File: src/rtl/touch_scan_sequencer.sv
// Touch scan sequencer: drives N oversampled conversions through the touch SPI master,
// averages each channel and publishes all channels together with a one-cycle strobe.
module touch_scan_sequencer #(
  parameter int          CLK_FREQ_MHZ = 1,
  parameter int          NUM_CH       = 2,
  parameter logic [31:0] CH_CMDS      = 32'h0F0D0B09,
  parameter int          OVERSAMPLE   = 4,
  parameter int          DATA_W       = 12,
  parameter int          SETTLE_US    = 50,
  parameter int          TIMEOUT_US   = 150000,
  parameter int          HOLDOFF_US   = 150000
) (
  input  logic                     clk,
  input  logic                     rst,
  input  logic                     t_irq,
  input  logic                     spi_busy,
  input  logic                     spi_valid,
  input  logic [15:0]              spi_data,
  output logic                     spi_en,
  output logic [7:0]               spi_cmd,
  output logic [NUM_CH*DATA_W-1:0] ch_data,
  output logic                     new_data,
  output logic                     timeout_err,
  output logic                     pen_down,
  output logic                     scanning
);

  localparam int SHIFT = $clog2(OVERSAMPLE);
  localparam int ACC_W = DATA_W + SHIFT;
  localparam int N_W   = (OVERSAMPLE > 1) ? SHIFT : 1;
  localparam int CH_W  = (NUM_CH > 1) ? $clog2(NUM_CH) : 1;

  localparam logic [N_W-1:0]  N_LAST      = N_W'(OVERSAMPLE - 1);
  localparam logic [CH_W-1:0] CH_LAST     = CH_W'(NUM_CH - 1);
  localparam logic [23:0]     SETTLE_CYC  = 24'(SETTLE_US * CLK_FREQ_MHZ);
  localparam logic [23:0]     TIMEOUT_CYC = 24'(TIMEOUT_US * CLK_FREQ_MHZ);
  localparam logic [23:0]     HOLDOFF_CYC = 24'(HOLDOFF_US * CLK_FREQ_MHZ);

  typedef enum logic [2:0] {
    S_IDLE    = 3'd0,
    S_ISSUE   = 3'd1,
    S_WAIT    = 3'd2,
    S_SETTLE  = 3'd3,
    S_PUBLISH = 3'd4,
    S_HOLDOFF = 3'd5
  } state_t;

  state_t                     r_state, w_next;
  logic [1:0]                 r_sync;
  logic [23:0]                r_timer, w_timer_val;
  logic                       w_timer_load;
  logic [ACC_W-1:0]           r_acc, w_sum;
  logic [N_W-1:0]             r_n;
  logic [CH_W-1:0]            r_ch;
  logic [NUM_CH*DATA_W-1:0]   r_staging, r_ch_data;
  logic                       r_new_data;
  logic [DATA_W-1:0]          w_sample;
  logic                       w_last_n, w_last_ch, w_timer_done;

  // Idle level of the synchroniser is pen-up, so pen_down reads 0 out of reset.
  always_ff @(posedge clk) begin
    if (rst) r_sync <= 2'b11;
    else     r_sync <= {r_sync[0], t_irq};
  end

  assign pen_down     = ~r_sync[1];
  assign w_sample     = spi_data[15 -: DATA_W];
  assign w_sum        = r_acc + ACC_W'(w_sample);
  assign w_last_n     = (r_n == N_LAST);
  assign w_last_ch    = (r_ch == CH_LAST);
  assign w_timer_done = (r_timer <= 24'd1);

  generate
    if (DATA_W < 16) begin : g_unused
      logic w_unused_lsbs;
      assign w_unused_lsbs = ^spi_data[15-DATA_W:0];
    end
  endgenerate

  // NOTE: every signal written here gets a default first so no latch is inferred.
  always_comb begin
    w_next       = r_state;
    w_timer_load = 1'b0;
    w_timer_val  = '0;
    spi_en       = 1'b0;
    spi_cmd      = '0;
    timeout_err  = 1'b0;
    case (r_state)
      S_IDLE:    if (pen_down && !spi_busy) w_next = S_ISSUE;
      S_ISSUE: begin
        spi_cmd = CH_CMDS[8*int'(r_ch) +: 8];
        if (!spi_busy) begin
          spi_en       = 1'b1;
          w_timer_load = 1'b1;
          w_timer_val  = TIMEOUT_CYC;
          w_next       = S_WAIT;
        end
      end
      S_WAIT: begin
        // pen_down is deliberately ignored here: PENIRQ glitches while converting.
        if (spi_valid) begin
          if (w_last_n && w_last_ch) begin
            w_next = S_PUBLISH;
          end else begin
            w_next       = S_SETTLE;
            w_timer_load = 1'b1;
            w_timer_val  = SETTLE_CYC;
          end
        end else if (w_timer_done) begin
          timeout_err  = 1'b1;
          w_next       = S_HOLDOFF;
          w_timer_load = 1'b1;
          w_timer_val  = HOLDOFF_CYC;
        end
      end
      S_SETTLE: begin
        if (!pen_down)                    w_next = S_IDLE;
        else if (w_timer_done && !spi_busy) w_next = S_ISSUE;
      end
      S_PUBLISH: begin
        w_next       = S_HOLDOFF;
        w_timer_load = 1'b1;
        w_timer_val  = HOLDOFF_CYC;
      end
      S_HOLDOFF: if (w_timer_done) w_next = S_IDLE;
      default:   w_next = S_IDLE;
    endcase
  end

  // NOTE: sequential state uses non-blocking assignments so every register samples pre-edge values.
  always_ff @(posedge clk) begin
    if (rst) begin
      r_state    <= S_IDLE;
      r_timer    <= '0;
      r_acc      <= '0;
      r_n        <= '0;
      r_ch       <= '0;
      // NOTE: the staging bank is reset too, so an aborted scan can never leak into ch_data.
      r_staging  <= '0;
      r_ch_data  <= '0;
      r_new_data <= 1'b0;
    end else begin
      r_state    <= w_next;
      r_new_data <= (r_state == S_PUBLISH);
      if (w_timer_load)       r_timer <= w_timer_val;
      else if (r_timer != '0) r_timer <= r_timer - 24'd1;

      case (r_state)
        S_IDLE: begin
          r_acc <= '0;
          r_n   <= '0;
          r_ch  <= '0;
        end
        S_WAIT: begin
          if (spi_valid) begin
            if (w_last_n) begin
              r_staging[DATA_W*int'(r_ch) +: DATA_W] <= DATA_W'(w_sum >> SHIFT);
              r_acc <= '0;
              r_n   <= '0;
              r_ch  <= r_ch + CH_W'(1);
            end else begin
              r_acc <= w_sum;
              r_n   <= r_n + N_W'(1);
            end
          end else if (w_timer_done) begin
            r_staging <= '0;
          end
        end
        S_PUBLISH: r_ch_data <= r_staging;
        default: ;
      endcase
    end
  end

  // new_data is registered so it rises on the same edge that loads ch_data.
  assign ch_data  = r_ch_data;
  assign new_data = r_new_data;
  assign scanning = (r_state == S_ISSUE) || (r_state == S_WAIT) || (r_state == S_SETTLE);

endmodule

File: config.mk
export PLATFORM = ihp-sg13g2
export DESIGN_NAME = touch_scan_sequencer
export DESIGN_NICKNAME = d
export VERILOG_FILES = /design/src/rtl/touch_scan_sequencer.sv
export SDC_FILE = /design/constraint.sdc
export NUM_CORES = 1
export LEC_CHECK = 0
export ABC_AREA = 1
export BUFFER_PORTS_ARGS = -buffer_cell sg13g2_buf_2
export CORE_UTILIZATION = 45
export CTS_BUF_LIST = sg13g2_buf_4 sg13g2_buf_8
export DETAILED_ROUTE_END_ITERATION = 10
export GPL_TIMING_DRIVEN = 0
export PLACE_DENSITY = 0.65
export SYNTH_ARGS = -nofsm -noshare
export SYNTH_HDL_FRONTEND = slang
export SYNTH_SLANG_ARGS = --single-unit
File: constraint.sdc
create_clock -name clk -period 4.85 [get_ports clk]
set_clock_uncertainty 0.05 [all_clocks]
set_input_delay 0.485 -clock clk [delete_from_list [all_inputs] [get_ports clk]]
set_output_delay 0.485 -clock clk [all_outputs]
set_load 0.03 [all_outputs]
==> reports/metrics.cfg, run 1 <==
[clocking]
root_buffer=buf_8
cts_buffers=17
cts-hold-fix-buffers=0
cts_buffer_depth=2
path_clk_slew_ns=0.03
postCtsSetupBuffers=0
cts.sinks=95
cts_resized=0
cts_tree=done
cts.htree.levels=4
insertion_delay_ns=0.23

[floorplanning]
rows=36
dieArea_mm2=0.0306
core_mm2=0.0189
io_pins=58
die_h_um=175
initial_core_util=0.465
dieWidth_um=175
nWellTaps=0

[timing]
slew_headroom=0.864
rsz0062_at_grt=no
setup_viol=0
timing.final.hold_violations=0
drv_fanout=1
worstMarginPinSlew_ns=0.340
final_max_slew_viol_count=0
final.min_clock_period_ns=2.37
worst_slack_ns=2.48
fmax_mhz=422
tns_ns=0
min_period_over_period=0.489

[place]
dp_hpwl_mm=13.4
place_inst=757
numPortBuffers=47
gp_congestion=0.480
post-place-ws_ns=2.40

[pwr]
power_density_mw_per_mm2=210
ir_worst_vdd_uv=3680
p_leak_nw=558

[layout]
nets=797
drive_gt1_frac=0.110
stdcell_count=775
insertedDiodeCount=0
areaGrowthSynthToFinish_pct=19.4
final_util=0.555

[synthesis]
synth_top_area_share=0.529
yosys-top-cells-count=nand2_1, dfrbpq_1, a21oi_1
ys_ff_latch=95
synth_most_common_cell=nand2_1
syn_avg_cell_area_um2=14.9
synthFlopType=dfrbpq_1
synth_area_mm2=0.00880
yosysUniqueCellTypes=32
ys_top_cells_by_area=dfrbpq_1, nand2_1, a21oi_1, inv_1, o21ai_1
seq_area_frac_synth=0.529
synth_largest_area_cell=dfrbpq_1
syn_inst=590
synth_warnings=1

[global_routing]
grt_pass1_vias=4225
antenna_found_initial=0
grt_usage=0.0760
grt_first_pass_wirelength_mm=26.3
grt_overflow_total=0
grt_max_degree=17

[worst_setup_path]
timing.critical_path.required_ns=4.90
path_cells=nor4_1 > nand4_1 > nor2b_1 > inv_1 > nor2_1 > nor3_2 > inv_1 > nor2_1 > inv_2 > buf_1 > nor3_1 > buf_1 > buf_1 > inv_1 > nand2_1 > a21oi_1
max_stage_delay_ns=0.21
start_kind=flip-flop
worstSetupPathType=reg -> reg
cp-end-kind=flip-flop
critical-path-slowest-cell=nor4_1
critical_path_arrival_ns=2.42
critPathMaxFanout=8

[routing]
wl_per_cell_um=21.1
drc=0
antenna_left=0
firstDrtPassIters=4
drt-initial-drc-count=151
via_per_inst=5.24
via_count=4058
drt-total-wl_mm=16.4

[worst_hold_path]
hold_class=reg -> reg

[flow_run]
cap_viol_max_count=0

[status]
status=complete, but fails checks
violations=fanout limit

## placed cells by master, fill, tap and decap left out, types with 12 or more instances in the layout
cell,count
a21oi_1,83
inv_1,66
o21ai_1,38
dfrbpq_1,95
xor2_1,14
nor3_1,12
nor2_1,36
nand3_1,17
buf_8,17
buf_1,51
nand2b_1,13
buf_2,48
nand2_1,121
tiehi,95
## worst paths after layout
kind,startpoint,end,slack [ns],depth (start not counted)
min,r_sync[0]$_SDFF_PP1_,r_sync[1]$_SDFF_PP1_,0.22,1
max,r_timer[15]$_SDFFE_PP0P_,r_timer[11]$_SDFFE_PP0P_,2.48,16
max reg2reg,r_timer[15]$_SDFFE_PP0P_,r_timer[11]$_SDFFE_PP0P_,2.48,16
min reg2reg,r_sync[0]$_SDFF_PP1_,r_sync[1]$_SDFF_PP1_,0.22,1
## routing by layer
metal | wire (um) | GRT usage | up-vias
Metal1 | - | - | 2251
Metal2 | 8400 | 0.189 | 1742
Metal3 | 7330 | 0.122 | 65
Metal4 | 619 | 0.000296 | 0
Metal5 | 0 | 0 | -
## final cells by class
type / count / area [um^2]
buffer: 31 / 234
inverter: 66 / 361
multi-input combinational: 396 / 3540
sequential: 95 / 4650
clock inverter: 1 / 5.44
fill: 1126 / 8440
timing repair buffer: 69 / 586
tie: 100 / 726
clock buffer: 17 / 401
## per-stage QoR
stage	area, um^2	power (mW)	hold slack (ns)
after CTS	10500	2.22	0.219
after global placement	9940	1.75	0.206
after detailed placement	10100	1.77	0.209
final	10500	2.21	0.217
after global routing	10500	2.33	0.229
after floorplan	9510	1.64	0.203
## state kept, by name, summed over array words and instances (netlist names)
| name | count |
|---|---|
| r_timer | 24 |
| r_ch | 1 |
| r_acc | 14 |
| r_sync | 2 |
| r_state | 3 |
| r_staging | 24 |
| new_data | 1 |
| r_n | 2 |
| ch_data | 24 |
## critical path: cells and delay by family (launching register included)
family,cells,cell delay [ns]
compound gates,1,0.10
buf+inv,7,0.78
flops,1,0.20
simple gates,8,1.11
## power breakdown
part / total, mW / internal (mW) / switching, mW
clock network: 0.444 / 0.256 / 0.188
registers: 1.26 / 1.21 / 0.0500
logic: 0.502 / 0.193 / 0.309
## cells by family after synthesis
logic type / synth area share
and+or+nand+nor: 0.234
AOI/OAI and AO/OA: 0.132
buffers and inverters: 0.0676
DFF: 0.529
xor gates and xnor gates: 0.0363
other: 0.00165
(Power assumes the default switching activity.)
==> run 2, diff against run 1 <==
==> constraint.sdc (replaced) <==
create_clock -name clk -period 2.2 [get_ports clk]
set_clock_uncertainty 0.05 [all_clocks]
set_input_delay 0.22 -clock clk [delete_from_list [all_inputs] [get_ports clk]]
set_output_delay 0.22 -clock clk [all_outputs]
set_load 0.03 [all_outputs]
==> reports/metrics.cfg, run 2 (synthesis gave the netlist of run 1 again) <==
[status]
status=complete, but fails checks
violations=fanout limit

[place]
numPortBuffers=47  ; unchanged
gp_congestion=0.480  ; unchanged
dp_hpwl_mm=13.4  ; unchanged
dpl_cell_area_mm2=0.0101  ; unchanged

[timing]
setup_viol=0  ; unchanged
drv_fanout=1  ; unchanged
fmax_mhz=466  ; +11%
final.min_clock_period_ns=2.14  ; -0.226 ns
rsz0062_at_grt=yes
slew_headroom=0.861  ; -0.00336
min_period_over_period=0.975  ; +0.486
timing.final.hold_violations=0  ; unchanged
tns_ns=0  ; unchanged
final_max_slew_viol_count=0  ; unchanged
worstMarginPinSlew_ns=0.348  ; +0.00842 ns

[worst_setup_path]
start_kind=flip-flop
crit_top_cell=buf_1
path_cells=nor2_2 > nand2_2 > nor2_2 > nand2_2 > nor2_2 > nand2_2 > nor2_2 > nand2_2 > nor2_2 > nand2b_2 > or2_2 > nor2_2 > buf_1 > buf_1 > buf_1 > buf_1 > buf_1 > buf_1 > buf_1 > buf_1 > nor2_1 > o21ai_1 > a21oi_1
crit_start=r_timer[1]$_SDFFE_PP0P_
worstSetupPathType=reg -> reg
critPathBufInv=8  ; +1
critical_path.top_delay_family=simple AND/OR/NAND/NOR gates
critical-path-slowest-cell=dfrbpq_2
reg2reg_from=r_timer[1]$_SDFFE_PP0P_
timing.critical_path.required_ns=2.26  ; -2.64 ns
max_stage_delay_ns=0.19  ; -0.02 ns
cp-end-kind=flip-flop
critPathMaxFanout=3  ; -5
critical_path_arrival_ns=2.20  ; -0.22 ns

[floorplanning]
core_mm2=0.0189  ; unchanged
dieWidth_um=175  ; unchanged
io_pins=58  ; unchanged
dieArea_mm2=0.0306  ; unchanged
initial_core_util=0.465  ; unchanged
die_h_um=175  ; unchanged
rows=36  ; unchanged
nWellTaps=0  ; unchanged

[clocking]
root_buffer=buf_8
cts_buffer_depth=2  ; unchanged
cts.sinks=95  ; unchanged
cts-hold-fix-buffers=0  ; unchanged
cts_tree=done
insertion_delay_ns=0.23  ; about the same
cts.htree.levels=4  ; unchanged
cts_buffers=17  ; unchanged
path_clk_slew_ns=0.03  ; about the same

[routing]
wl_per_cell_um=20.9  ; -0.84%
via_count=4228  ; +4.2%
wl_metal2_mm=8.95  ; +6.6%
wl_metal3_mm=7.54  ; +2.9%
drt-initial-drc-count=182  ; +21%
metal4_length_um=516  ; -17%
drt-total-wl_mm=17.0  ; +4.0%
firstDrtPassIters=5  ; +1
drc=0  ; unchanged
via_per_inst=5.20  ; -0.68%
antenna_left=0  ; unchanged

[pwr]
p_total_mw=5.08  ; +130%
p_leak_nw=543  ; -2.8%
ir_worst_vdd_uv=8110  ; +120%
power_density_mw_per_mm2=469  ; +120%

[layout]
fin_area_mm2=0.0108  ; +3.0%
insertedDiodeCount=0  ; unchanged
nets=835  ; +4.8%
final_cell_mix=nand2_1, tiehi, dfrbpq_1, buf_1, a21oi_1
drive_gt1_frac=0.119  ; +0.00963
areaGrowthSynthToFinish_pct=22.9
final_common_cell=nand2_1
final_util=0.571  ; +0.0164
fillers=1102  ; -2.1%

[flow_run]
cap_viol_max_count=0  ; unchanged

[global_routing]
grt_max_degree=17  ; unchanged
grt_pass1_vias=4233  ; +0.19%
grt_usage=0.0762  ; +0.000193
antenna_found_initial=0  ; unchanged
grt_overflow_total=0  ; unchanged
grt_first_pass_wirelength_mm=26.4  ; +0.22%
grt_use_metal4=0.000296  ; unchanged
busiest_layer=Metal2
grt_use_metal2=0.190  ; +0.000591
metal3_usage=0.122  ; +0.000226

[worst_hold_path]
min_from=t_irq
hold_class=in -> reg

==> run 2: cell types whose count changed in the layout (fill, tap and decap cells not counted), sizes merged <==
| cell | delta |
|---|---|
| buf | +38 |
==> run 2: power breakdown <==
group	internal (mW)	total [mW]	switching, mW
registers	2.67	2.78	0.108
clock network	0.564	0.980	0.416
logic	0.554	1.32	0.764
total	3.79	5.08	1.29
==> run 2: stage by stage <==
| stage | hold slack (ns) | setup WS (ns) | cells |
|---|---|---|---|
| after floorplan | 0.203 | 0.284 | 688 |
| after global placement | 0.206 | 0.0493 | 735 |
| after detailed placement | 0.209 | -0.156 | 757 |
| after CTS | 0.0834 | 0.0279 | 776 |
| after global routing | 0.0630 | -0.138 | 813 |
| final | 0.0972 | 0.0559 | 813 |
==> run 2: path summary, 6_finish.rpt <==
kind / endpoint / slack, ns / depth (start not counted)
setup / recovery: r_timer[14]$_SDFFE_PP0P_ / 0.06 / 23
hold / removal: r_sync[0]$_SDFF_PP1_ / 0.1 / 2
setup reg to reg: r_timer[14]$_SDFFE_PP0P_ / 0.06 / 23
hold reg to reg: r_sync[1]$_SDFF_PP1_ / 0.22 / 1
==> run 2: final cells by class <==
cell class,count,area (um^2),area share
buffer,30,220,0.0203
clock buffer,17,401,0.0371
clock inverter,1,5.44,0.000503
inverter,66,361,0.0334
multi-input combinational,396,3570,0.330
sequential,95,4660,0.431
tie,100,726,0.0671
timing repair buffer,108,880,0.0814
==> run 2: per-layer routing <==
metal,vias to the layer above,part of all wire
Metal3,74,0.44
Metal5,-,0
Metal4,0,0.030
Metal2,1827,0.53
Metal1,2327,-
==> run 2: timing repair <==
action	CTS	global route
setup buffers	1	38
endpoints found under the hold margin	0	0
endpoints found under the setup margin	14	20
pin swaps	1	14
gates resized for setup	2	11
==> run 3, diff against run 2 <==
--- a/config.mk
+++ b/config.mk
@@ -7,11 +7,11 @@
 export LEC_CHECK = 0
 export ABC_AREA = 1
 export BUFFER_PORTS_ARGS = -buffer_cell sg13g2_buf_2
-export CORE_UTILIZATION = 45
+export CORE_UTILIZATION = 55
 export CTS_BUF_LIST = sg13g2_buf_4 sg13g2_buf_8
 export DETAILED_ROUTE_END_ITERATION = 10
 export GPL_TIMING_DRIVEN = 0
-export PLACE_DENSITY = 0.65
+export PLACE_DENSITY = 0.78
 export SYNTH_ARGS = -nofsm -noshare
 export SYNTH_HDL_FRONTEND = slang
 export SYNTH_SLANG_ARGS = --single-unit
==> reports/metrics.cfg, run 3 (synthesis gave the netlist of run 1 again) <==
[global_routing]
busiest_layer=Metal2
metal3_usage=0.139  ; +0.0167
antenna_found_initial=0  ; unchanged
grt_use_metal2=0.208  ; +0.0182
grt_usage=0.0857  ; +0.00960
grt_max_degree=17  ; unchanged
grt_pass1_vias=4215  ; -0.43%
grt_use_metal4=0.00452  ; +0.00422
grt_overflow_total=0  ; unchanged
grt_first_pass_wirelength_mm=25.5  ; -3.2%

[layout]
final_common_cell=nand2_1
areaGrowthSynthToFinish_pct=22.0
nets=821  ; -1.7%
drive_gt1_frac=0.123  ; +0.00334
final_cell_mix=nand2_1, tiehi, dfrbpq_1, a21oi_1, buf_1
insertedDiodeCount=0  ; unchanged
final_util=0.682  ; +0.111

[worst_setup_path]
path_cells=nor2_2 > nand2_2 > nor2_2 > nand2_2 > nor2_2 > nand2_2 > nor2_2 > nand2_2 > nor2_2 > nand2b_2 > or2_1 > buf_4 > nor2_2 > nand2_2 > nor2_2 > nand2b_2 > nor2_2 > nand3_1 > xor2_1 > nor3_2
critical_path.top_delay_family=simple AND/OR/NAND/NOR gates
worstSetupPathType=reg -> reg
critical_path_arrival_ns=2.35  ; +0.15 ns
critPathMaxFanout=6  ; +3
cp-end-kind=flip-flop
start_kind=flip-flop
crit_top_cell=nor2_2
critPathBufInv=1  ; -7
timing.critical_path.required_ns=2.36  ; +0.10 ns
max_stage_delay_ns=0.19  ; about the same
critical-path-slowest-cell=dfrbpq_2

[status]
violations=fanout limit
status=complete, but fails checks

[timing]
slew_headroom=0.913  ; +0.0523
timing.final.hold_violations=0  ; unchanged
worstMarginPinSlew_ns=0.217  ; -0.131 ns
setup_viol=0  ; unchanged
drv_fanout=1  ; unchanged
rsz0062_at_grt=yes
final.min_clock_period_ns=2.20  ; +0.0516 ns
fmax_mhz=455  ; -2.4%
min_period_over_period=0.998  ; +0.0235
final_max_slew_viol_count=0  ; unchanged

[pwr]
ir_worst_vdd_uv=6850  ; -16%
power_density_mw_per_mm2=468  ; -0.37%
p_leak_nw=362  ; -33%
p_total_mw=5.02  ; -1.1%

[routing]
firstDrtPassIters=5  ; unchanged
via_per_inst=5.31  ; +2.0%
drt-total-wl_mm=16.3  ; -4.3%
drt-initial-drc-count=252  ; +38%
via_count=4240  ; +0.28%
wl_per_cell_um=20.4  ; -2.7%
drc=0  ; unchanged
antenna_left=0  ; unchanged

[clocking]
cts.sinks=95  ; unchanged
root_buffer=buf_4
path_clk_slew_ns=0.04  ; about the same
cts_buffers=17  ; unchanged
cts.htree.levels=4  ; unchanged
cts_buffer_depth=2  ; unchanged
cts_tree=done
insertion_delay_ns=0.34  ; +0.11 ns

[place]
gp_congestion=0.475  ; -1.1%
numPortBuffers=47  ; unchanged
dp_hpwl_mm=13.0  ; -3.3%

[floorplanning]
dieArea_mm2=0.0261  ; -15%
rows=33  ; -8.3%
core_mm2=0.0157  ; -17%
dieWidth_um=162  ; -7.6%
die_h_um=162  ; -7.6%
io_pins=58  ; unchanged
nWellTaps=0  ; unchanged
initial_core_util=0.559  ; +0.0943

[flow_run]
cap_viol_max_count=0  ; unchanged

[worst_hold_path]
hold_class=in -> reg

[run 3: worst paths after layout]
kind	to	from	depth (start not counted)	slack [ns]
worst max-delay path	r_timer[21]$_SDFFE_PP0P_	r_timer[1]$_SDFFE_PP0P_	20	0.004
worst min-delay path	r_acc[0]$_SDFFE_PP0P_	spi_data[4]	3	0.04
worst max register to register	r_timer[21]$_SDFFE_PP0P_	r_timer[1]$_SDFFE_PP0P_	20	0.004
worst min register to register	r_sync[1]$_SDFF_PP1_	r_sync[0]$_SDFF_PP1_	1	0.23
[run 3: stage by stage]
stage               TNS [ns]  instances  setup WS (ns)  hold slack, ns  instance area (um^2)
floorplan                  0        688          0.284           0.203                  9510
global placement           0        735         0.0688           0.208                  9940
detailed placement     -1.14        757         -0.193           0.220                 10100
CTS                        0        777         0.0134          0.0305                 10500
global route          -0.549        799         -0.137          0.0227                 10700
finish                     0        799        0.00423          0.0418                 10700
[run 3: worst register-to-register path, stage by stage, from the launching register on]
cell and delay [ns]:
dfrbpq_2 0.19, nor2_2 0.07, nand2_2 0.08, nor2_2 0.08, nand2_2 0.07, nor2_2 0.08, nand2_2 0.06, nor2_2 0.09
nand2_2 0.09, nor2_2 0.09, nand2b_2 0.06, or2_1 0.11, buf_4 0.08, nor2_2 0.08, nand2_2 0.10, nor2_2 0.09
nand2b_2 0.08, nor2_2 0.12, nand3_1 0.15, xor2_1 0.14, nor3_2 0.10
[run 3: area by class of cell]
cell class,count,area (um^2)
plain buffers,31,234
clock buffers,17,392
clock inverters,1,5.44
fillers,785,5010
inverters,66,363
multi-input cells,396,3580
flip-flops and latches,95,4660
tie cells,100,726
repair buffers,93,773
[run 3: where the power goes]
group | internal [mW] | total (mW) | switching (mW)
registers | 2.67 | 2.78 | 0.117
logic | 0.522 | 1.28 | 0.753
clock network | 0.550 | 0.960 | 0.410
total | 3.74 | 5.02 | 1.28
[run 3: repair_timing]
action	4_1_cts	5_1_grt
gates resized for setup	3	10
setup buffers	1	22
hold endpoints to repair	1	0
hold buffers	1	0
endpoints found under the setup margin	13	19
pin swaps	1	12
[run 3: per-layer routing]
metal,vias up,wire [um]
Metal5,-,0
Metal4,0,832
Metal2,1829,8410
Metal3,124,7030
Metal1,2287,-
